[src/rtl/hazard_unit_pkg.sv]
// Shared types and constants for the pipeline interlock controller.
package hazard_unit_pkg;

  typedef enum logic [1:0] {
    RUN     = 2'd0,
    FLUSH   = 2'd1,
    MEMWAIT = 2'd2
  } state_e;

  localparam logic [4:0] REG_ZERO = 5'd0;
  localparam int         CNT_W    = 16;

endpackage

[src/rtl/hazard_unit_sat_counter.sv]
// Saturating up-counter used for the stall/flush performance counters.
module sat_counter #(
  parameter int W = 16
) (
  input  logic         clk,
  input  logic         rst,
  input  logic         i_inc,
  output logic [W-1:0] o_count
);

  logic [W-1:0] r_count;

  always_ff @(posedge clk or posedge rst) begin
    if (rst)                         r_count <= '0;
    else if (i_inc && r_count != '1) r_count <= r_count + 1'b1;
  end

  assign o_count = r_count;

endmodule

[src/rtl/hazard_unit.sv]
// Stall/flush interlock for the 5-stage MIPS pipeline: memory freeze,
// branch flush and load-use bubble, in that priority order.
module hazard_unit
  import hazard_unit_pkg::*;
#(
  parameter int BRANCH_PENALTY = 2,
  parameter int MEM_TIMEOUT    = 255
) (
  input  logic             clk,
  input  logic             rst,
  input  logic [4:0]       IFIDinstrRs2521,
  input  logic [4:0]       IFIDinstrRt2016,
  input  logic             IFIDuseRt,
  input  logic             IDEXMemRead,
  input  logic [4:0]       IDEXinstrRt2016,
  input  logic             branchTaken,
  input  logic             memReq,
  input  logic             memReady,
  output logic             PCWrite,
  output logic             IFIDWrite,
  output logic             IDEXWrite,
  output logic             EXMEMWrite,
  output logic             IFIDFlush,
  output logic             IDEXFlush,
  output logic             MEMWBBubble,
  output logic             memTimeout,
  output logic [CNT_W-1:0] stallCycles,
  output logic [CNT_W-1:0] flushCycles
);

  localparam logic [2:0] PEN_M1 = 3'(BRANCH_PENALTY - 1);
  localparam logic [7:0] TMO    = 8'(MEM_TIMEOUT);

  state_e     r_state, w_stateNext;
  logic [2:0] r_flushCnt, w_flushCntNext;
  logic [7:0] r_waitCnt, w_waitCntNext;
  logic       r_memTimeout;
  logic       w_freeze, w_flushPend, w_flush, w_loadUse, w_stall;

  assign w_freeze    = memReq && !memReady;
  // A flush interrupted by a freeze resumes in the cycle the freeze releases.
  assign w_flushPend = (r_state == FLUSH) || (r_state == MEMWAIT && r_flushCnt != 3'd0);
  assign w_flush     = !w_freeze && (branchTaken || w_flushPend);
  assign w_loadUse   = IDEXMemRead && (IDEXinstrRt2016 != REG_ZERO) &&
                       ((IDEXinstrRt2016 == IFIDinstrRs2521) ||
                        (IFIDuseRt && IDEXinstrRt2016 == IFIDinstrRt2016));
  assign w_stall     = !w_freeze && !w_flush && w_loadUse;

  always_ff @(posedge clk or posedge rst) begin
    if (rst) begin
      r_state      <= RUN;
      r_flushCnt   <= 3'd0;
      r_waitCnt    <= 8'd0;
      r_memTimeout <= 1'b0;
    end else begin
      r_state    <= w_stateNext;
      r_flushCnt <= w_flushCntNext;
      r_waitCnt  <= w_waitCntNext;
      if (w_freeze && w_waitCntNext >= TMO) r_memTimeout <= 1'b1;
    end
  end

  always_comb begin
    w_stateNext    = RUN;
    w_flushCntNext = r_flushCnt;
    w_waitCntNext  = 8'd0;
    if (w_freeze) begin
      w_stateNext   = MEMWAIT;
      w_waitCntNext = (r_waitCnt == 8'hFF) ? r_waitCnt : r_waitCnt + 8'd1;
    end else if (branchTaken) begin
      w_flushCntNext = PEN_M1;
      w_stateNext    = (PEN_M1 == 3'd0) ? RUN : FLUSH;
    end else if (w_flushPend) begin
      w_flushCntNext = r_flushCnt - 3'd1;
      w_stateNext    = (r_flushCnt == 3'd1) ? RUN : FLUSH;
    end
  end

  always_comb begin
    PCWrite     = 1'b1;
    IFIDWrite   = 1'b1;
    IDEXWrite   = 1'b1;
    EXMEMWrite  = 1'b1;
    IFIDFlush   = 1'b0;
    IDEXFlush   = 1'b0;
    MEMWBBubble = 1'b0;
    if (!rst) begin
      if (w_freeze) begin
        PCWrite     = 1'b0;
        IFIDWrite   = 1'b0;
        IDEXWrite   = 1'b0;
        EXMEMWrite  = 1'b0;
        MEMWBBubble = 1'b1;
      end else if (w_flush) begin
        IFIDFlush = 1'b1;
        IDEXFlush = 1'b1;
      end else if (w_loadUse) begin
        PCWrite   = 1'b0;
        IFIDWrite = 1'b0;
        IDEXFlush = 1'b1;
      end
    end
  end

  assign memTimeout = r_memTimeout;

  sat_counter #(.W(CNT_W)) u_stall_cnt (
    .clk     (clk),
    .rst     (rst),
    .i_inc   (w_freeze || w_stall),
    .o_count (stallCycles)
  );

  sat_counter #(.W(CNT_W)) u_flush_cnt (
    .clk     (clk),
    .rst     (rst),
    .i_inc   (w_flush),
    .o_count (flushCycles)
  );

endmodule

[config.mk]
export PLATFORM = ihp-sg13g2
export DESIGN_NAME = hazard_unit
export DESIGN_NICKNAME = d
export VERILOG_FILES = /design/src/rtl/hazard_unit_pkg.sv /design/src/rtl/hazard_unit_sat_counter.sv /design/src/rtl/hazard_unit.sv
export SDC_FILE = /design/constraint.sdc
export NUM_CORES = 1
export LEC_CHECK = 0
export ABC_CLOCK_PERIOD_IN_PS = 1380
export BUFFER_PORTS_ARGS = -buffer_cell sg13g2_buf_2
export CELL_PAD_IN_SITES_DETAIL_PLACEMENT = 1
export CELL_PAD_IN_SITES_GLOBAL_PLACEMENT = 1
export CORE_MARGIN = 24
export CORE_UTILIZATION = 39
export CTS_BUF_LIST = sg13g2_buf_16
export DETAILED_ROUTE_END_ITERATION = 12
export PLACE_DENSITY_LB_ADDON = 0.1
export SLEW_MARGIN = 20
export SYNTH_ARGS = -nofsm -noshare
export SYNTH_HDL_FRONTEND = slang
export SYNTH_SLANG_ARGS = --single-unit
[constraint.sdc]
create_clock -name clk -period 1.38 [get_ports clk]
set_input_delay 0.138 -clock clk [delete_from_list [all_inputs] [get_ports clk]]
set_output_delay 0.138 -clock clk [all_outputs]
set_load 0.01 [all_outputs]
==> impl_metrics.json, run 1 <==
{
  "period_minus_slack_ns": 1.29,
  "numCtsBuffers": 9,
  "route.detailed.drc": 0,
  "synth_most_common_cell": "dfrbpq_1",
  "max_freq_ghz": 0.774,
  "synth_ff_type": "dfrbpq_1",
  "grt_pass1_wl_mm": 13.5,
  "leakage_nw": 292,
  "pin_count": 62,
  "routed-via-count": 1856,
  "core-area_sq_um": 10000,
  "hold_violations": 0,
  "die_y_um": 151,
  "antenna_found_initial": 0,
  "slowest_stage": "a221oi_1",
  "fanout_violations": 0,
  "slowest_delay_ns": 0.24,
  "cts_htree_levels": 3,
  "nets": 354,
  "syn_inst": 220,
  "antennaDiodeCount": 0,
  "ant_nets": 0,
  "cts_sinks": 46,
  "synth_top_cell_by_area": "dfrbpq_1",
  "grt_pass1_vias": 2048,
  "setup_viol_count_final": 0,
  "drive_above_1_share_pct": 26.7,
  "initial_core_util_pct": 40.9,
  "instances_no_fill": 337,
  "netlist_top_cells_area": "dfrbpq_1, xnor2_1, xor2_1, a21oi_1, nand4_1",
  "taps": 0,
  "grt-ovfl-total": 0,
  "synth_fp_nets": 242,
  "yosysWarnings": 1,
  "status": "finished, final reports clean",
  "clk_pin_slew_ns": 0.02,
  "routed-wl-metal3_mm": 3.24,
  "ys_ff_latch": 46,
  "wl_metal2_mm": 5.39,
  "detail_route.vias_per_cell": 5.51,
  "multiInputGateArea_sq_um": 1730,
  "row_count": 26,
  "cp.required_ns": 1.42,
  "gp_congestion": 0.499,
  "hpwlAfterDp_mm": 6.87,
  "critical_path.top_delay_family": "simple AND/OR/NAND/NOR gates",
  "crit_fanout": 5,
  "drt-initial-drc-count": 75,
  "tns_ns": 0,
  "path_class": "register to register",
  "ctsRootBufferMaster": "buf_16",
  "cts_hold_buf": 0,
  "clk_latency_ns": 0.16,
  "startpoint": "r_flushCnt[1]",
  "dieArea_sq_um": 22700,
  "path_common_cell": "buf_1",
  "drtPass1Iterations": 4,
  "drv_slew": 0,
  "synth-seq-area-share_pct": 54.8,
  "finClkSkew_ns": 0.00124,
  "power_density_nw_per_um2": 794,
  "maxSlewHeadroom_pct": 90.3,
  "syn_area_per_cell_sq_um": 18.7,
  "wl_mm": 8.71,
  "grt_usage_pct": 5.47,
  "register_area_sq_um": 2260,
  "finalCritPeriodShare_pct": 93.6,
  "area_growth_pct": 32.7,
  "tightest_slew_ns": 0.243,
  "hp-start": "branchTaken",
  "synth_top_area_share_pct": 54.8,
  "wl_per_cell_um": 25.8,
  "port_buffers": 61,
  "cap_viol_max_count": 0,
  "vdd_ir_drop_max_mv": 10.6,
  "dp_cells": 306,
  "die_w_um": 151,
  "crit_buf_inv": 3,
  "cts_tree": "built",
  "netlist_top_cells_count": "dfrbpq_1, xnor2_1, a21oi_1, nand2_1, xor2_1",
  "crit_arrival_ns": 1.33,
  "r2r-start": "r_flushCnt[1]",
  "grt_max_degree": 9,
  "ctsLongestPathBuffers": 2,
  "crit_chain": "nor3_1 -> or3_1 -> buf_1 -> a221oi_1 -> buf_1 -> buf_1 -> and3_1 -> nor2_1 -> a21oi_1",
  "startpoint_type": "register",
  "syn_area_sq_um": 4110,
  "dr_wl_metal4_um": 70,
  "end_kind": "register",
  "synth_cell_types": 29,
  "fillers": 653,
  "hold_class": "primary input to register"
}
-- registers in the layout (all words and copies together), names as in the netlist --
signal	count
memTimeout	1
r_flushCnt	3
r_state	2
r_waitCnt	8
u_flush_cnt.o_count	16
u_stall_cnt.o_count	16
-- path summary, 6_finish.rpt --
check	slack, ns	depth (start not counted)	to
setup / recovery	0.09	9	u_flush_cnt.o_count[14]
hold / removal	0.25	3	r_flushCnt[0]
setup reg to reg	0.09	9	u_flush_cnt.o_count[14]
hold reg to reg	0.28	1	memTimeout
max in group asynchronous	0.62	4	u_flush_cnt.o_count[7]
min in group asynchronous	0.33	2	r_state[1]
-- final cells by class --
type                       count  area share, %
sequential                    46           41.5
multi-input combinational    156           31.8
timing repair buffer         110           17.7
clock buffer                   9           7.49
inverter                       9          0.898
clock inverter                 7          0.699
-- repair_timing --
| item | CTS | global route |
|---|---|---|
| setup endpoints to repair | 10 | 28 |
| endpoints found under the hold margin | 0 | 0 |
| pin swaps | 1 | 9 |
| setup buffers | 2 | 13 |
| resized for setup | 3 | 13 |
-- metrics by stage --
stage	util, %	area (sq um)	hold slack [ns]	worst slack [ns]	total power [mW]
after global placement	48.2	4840	0.276	0.00958	2.92
final	54.3	5450	0.254	0.0885	4.33
after floorplan	-	4110	0.269	0.0127	2.60
after detailed placement	48.2	4840	0.275	-0.0170	2.95
after CTS	52.9	5310	0.244	0.00332	4.35
after global routing	54.3	5450	0.261	-0.0342	4.53
-- tightest hold or removal path, stage by stage --
cell,delay (ns)
buf_2,0.09
o21ai_1,0.08
o21ai_1,0.05
-- cell usage in the layout, fill, tap and decap left out, types with 3 or more instances in the layout --
cell / instances
nand2_1: 13
buf_4: 4
and2_1: 8
nand3_1: 8
buf_16: 9
dfrbpq_1: 42
xnor2_1: 26
nor3_1: 7
inv_1: 16
nand2b_1: 4
nor2_1: 11
dfrbpq_2: 4
o21ai_1: 7
buf_2: 67
nor4_1: 3
xor2_1: 14
nor2b_1: 3
a21o_1: 3
and4_1: 6
buf_1: 38
nand4_1: 12
a21oi_1: 14
-- cell families after synthesis --
| family | count (synthesis) | share of synthesized area [%] |
|---|---|---|
| simple gates | 87 | 20.2 |
| flops | 46 | 54.8 |
| xor+xnor | 40 | 14.1 |
| compound gates | 27 | 6.40 |
| buf+inv | 18 | 3.57 |
| mux | 2 | 0.883 |
-- power by group --
part / total (mW) / internal [mW] / switching (mW)
Clock: 1.38 / 0.962 / 0.414
Sequential: 2.26 / 2.15 / 0.103
Combinational: 0.701 / 0.350 / 0.351
-- metal layers --
| layer | part of all wire [%] | GRT usage, % |
|---|---|---|
| Metal5 | 0 | 0 |
| Metal4 | 0.80 | 0.165 |
| Metal3 | 37 | 7.47 |
| Metal2 | 62 | 15.2 |
No activity file was read; power rests on OpenSTA's default activity.
==> run 2, diff against run 1 <==
--- a/config.mk
+++ b/config.mk
@@ -10,9 +10,10 @@
 export CELL_PAD_IN_SITES_DETAIL_PLACEMENT = 1
 export CELL_PAD_IN_SITES_GLOBAL_PLACEMENT = 1
 export CORE_MARGIN = 24
-export CORE_UTILIZATION = 39
-export CTS_BUF_LIST = sg13g2_buf_16
+export CORE_UTILIZATION = 40
+export CTS_BUF_LIST = sg13g2_buf_8
 export DETAILED_ROUTE_END_ITERATION = 12
+export GPL_TIMING_DRIVEN = 0
 export PLACE_DENSITY_LB_ADDON = 0.1
 export SLEW_MARGIN = 20
 export SYNTH_ARGS = -nofsm -noshare
==> run 2 against run 1 <==
Against the previous run:
- the flow now finishes with violations (setup timing)
- maximum frequency fell by 6.7%
- critical path depth stayed put
- count of clock-buffer cells in the layout is the same
==> impl_metrics.json, run 2 (same netlist as run 1, synthesis figures left out) <==
{
  "drtPass1Iterations": 4,
  "status": "complete, but fails checks",
  "wl_mm": 9.03,
  "initial_core_util_pct": 41.3,
  "dieArea_sq_um": 22300,
  "setup_viol_count_final": 2,
  "numCtsBuffers": 9,
  "path_class": "register to output port",
  "max_freq_ghz": 0.722,
  "slowest_stage": "dfrbpq_2",
  "hold_violations": 0,
  "crit_chain": "nor3_2 -> or3_1 -> nand4_1 -> o21ai_1 -> buf_4 -> buf_8 -> buf_16 -> nand2_2 -> buf_2",
  "nets": 346,
  "taps": 0,
  "r2r-start": "r_flushCnt[1]",
  "ctsLongestPathBuffers": 2,
  "grt_max_degree": 9,
  "totalPowerFinal_mw": 3.81,
  "period_minus_slack_ns": 1.38,
  "cts_tree": "built",
  "antenna_found_initial": 0,
  "startpoint_type": "register",
  "finalCritPeriodShare_pct": 100,
  "finClkSkew_ns": 0.00411,
  "reg2reg_slack_ns": 0.03,
  "routed-via-count": 1860,
  "drive_above_1_share_pct": 29.5,
  "wl_per_cell_um": 27.4,
  "crit_path_end": "IFIDWrite",
  "maxSlewHeadroom_pct": 90.1,
  "slowest_delay_ns": 0.19,
  "tns_ns": -0.00736,
  "vdd_ir_drop_max_mv": 12.1,
  "r2r_cells": 9,
  "route.detailed.drc": 0,
  "cts_hold_buf": 0,
  "hold_class": "primary input to register",
  "pin_count": 62,
  "r2r-end": "u_stall_cnt.o_count[14]",
  "placedInstanceArea_sq_um": 4750,
  "die_y_um": 149,
  "clk_pin_slew_ns": 0.03,
  "grt_pass1_vias": 2069,
  "grt_usage_pct": 5.59,
  "worst-path-stages": 9,
  "layout_common_cells": "buf_2, dfrbpq_1, buf_1",
  "grt_pass1_wl_mm": 13.9,
  "layout_setup_ws_ns": -0.00447,
  "violations": "setup timing",
  "die_w_um": 149,
  "cp.required_ns": 1.24,
  "area_growth_pct": 28.5,
  "detail_route.vias_per_cell": 5.65,
  "drt-initial-drc-count": 113,
  "leakage_nw": 293,
  "clk_latency_ns": 0.17,
  "power_density_nw_per_um2": 721,
  "drv_slew": 0,
  "antennaDiodeCount": 0,
  "crit_fanout": 8,
  "crit_buf_inv": 4,
  "cts_sinks": 46,
  "critical_path.top_delay_family": "buffers and inverters",
  "gp_congestion": 0.546,
  "cts_htree_levels": 3,
  "grt-ovfl-total": 0,
  "grt_setup_unrepaired": "true",
  "layout_commonest_cell": "buf_2",
  "row_count": 26,
  "cap_viol_max_count": 0,
  "hpwlAfterDp_mm": 6.65,
  "tightest_slew_ns": 0.249,
  "hold_slack_ns": 0.221,
  "utilization_pct": 53.1,
  "crit_arrival_ns": 1.25,
  "core-area_sq_um": 9950,
  "ctsRootBufferMaster": "buf_8",
  "startpoint": "r_flushCnt[1]",
  "fanout_violations": 0,
  "ant_nets": 0,
  "fin_area_sq_um": 5280,
  "port_buffers": 61,
  "end_kind": "output port"
}
## run 2: cell count changes in the layout (fill, tap and decap cells not counted)
cell	delta
and3_1	-1
and3_2	+1
buf_1	-7
buf_16	-8
buf_2	-4
buf_4	-1
buf_8	+12
dfrbpq_1	-7
dfrbpq_2	+7
nor3_1	-1
nor3_2	+1
nor4_1	+1
nor4_2	-1
## run 2: repair_timing
item,in CTS,in global routing
pin swaps,12,10
setup buffers,18,8
resized for setup,21,11
setup endpoints to repair,19,29
## run 2: routing by layer
layer	vias up	global-route usage (%)	part of all wire (%)	wire [um]
Metal2	839	14.4	56	5020
Metal5	-	0	0	0
Metal3	13	8.62	44	3940
Metal1	1008	-	-	-
Metal4	0	0	0.69	62
## run 2: area by class of cell
class,count,area [sq um]
inverters,9,49.0
flip-flops and latches,46,2270
multi-input cells,156,1730
repair buffers,96,898
plain buffers,6,81.6
clock buffers,9,212
fillers,669,4670
clock inverters,7,38.1
## run 2: worst min-delay path: stages
cell and delay (ns):
buf_2 0.06, nand2_1 0.08, inv_1 0.07
## run 2: worst min path at each step
stage	cells past startpoint	to	from
2_1_floorplan	2	r_waitCnt[7]	r_waitCnt[7]
3_3_place_gp	1	memTimeout	memTimeout
3_5_place_dp	1	memTimeout	memTimeout
4_1_cts	3	r_state[1]	memReq
5_1_grt	3	r_state[1]	memReq
6_report	3	r_state[1]	memReq
## run 2: where the power goes
part,internal (mW),total (mW),switching [mW]
registers,2.16,2.29,0.125
logic,0.339,0.675,0.336
clock network,0.495,0.847,0.352
total,3.00,3.81,0.813
## run 2: per-stage QoR
stage | cells | setup WS [ns]
after floorplan | 220 | 0.0127
after global placement | 281 | -0.372
after detailed placement | 292 | -0.301
after CTS | 322 | -0.0169
after global routing | 329 | -0.128
final | 329 | -0.00447
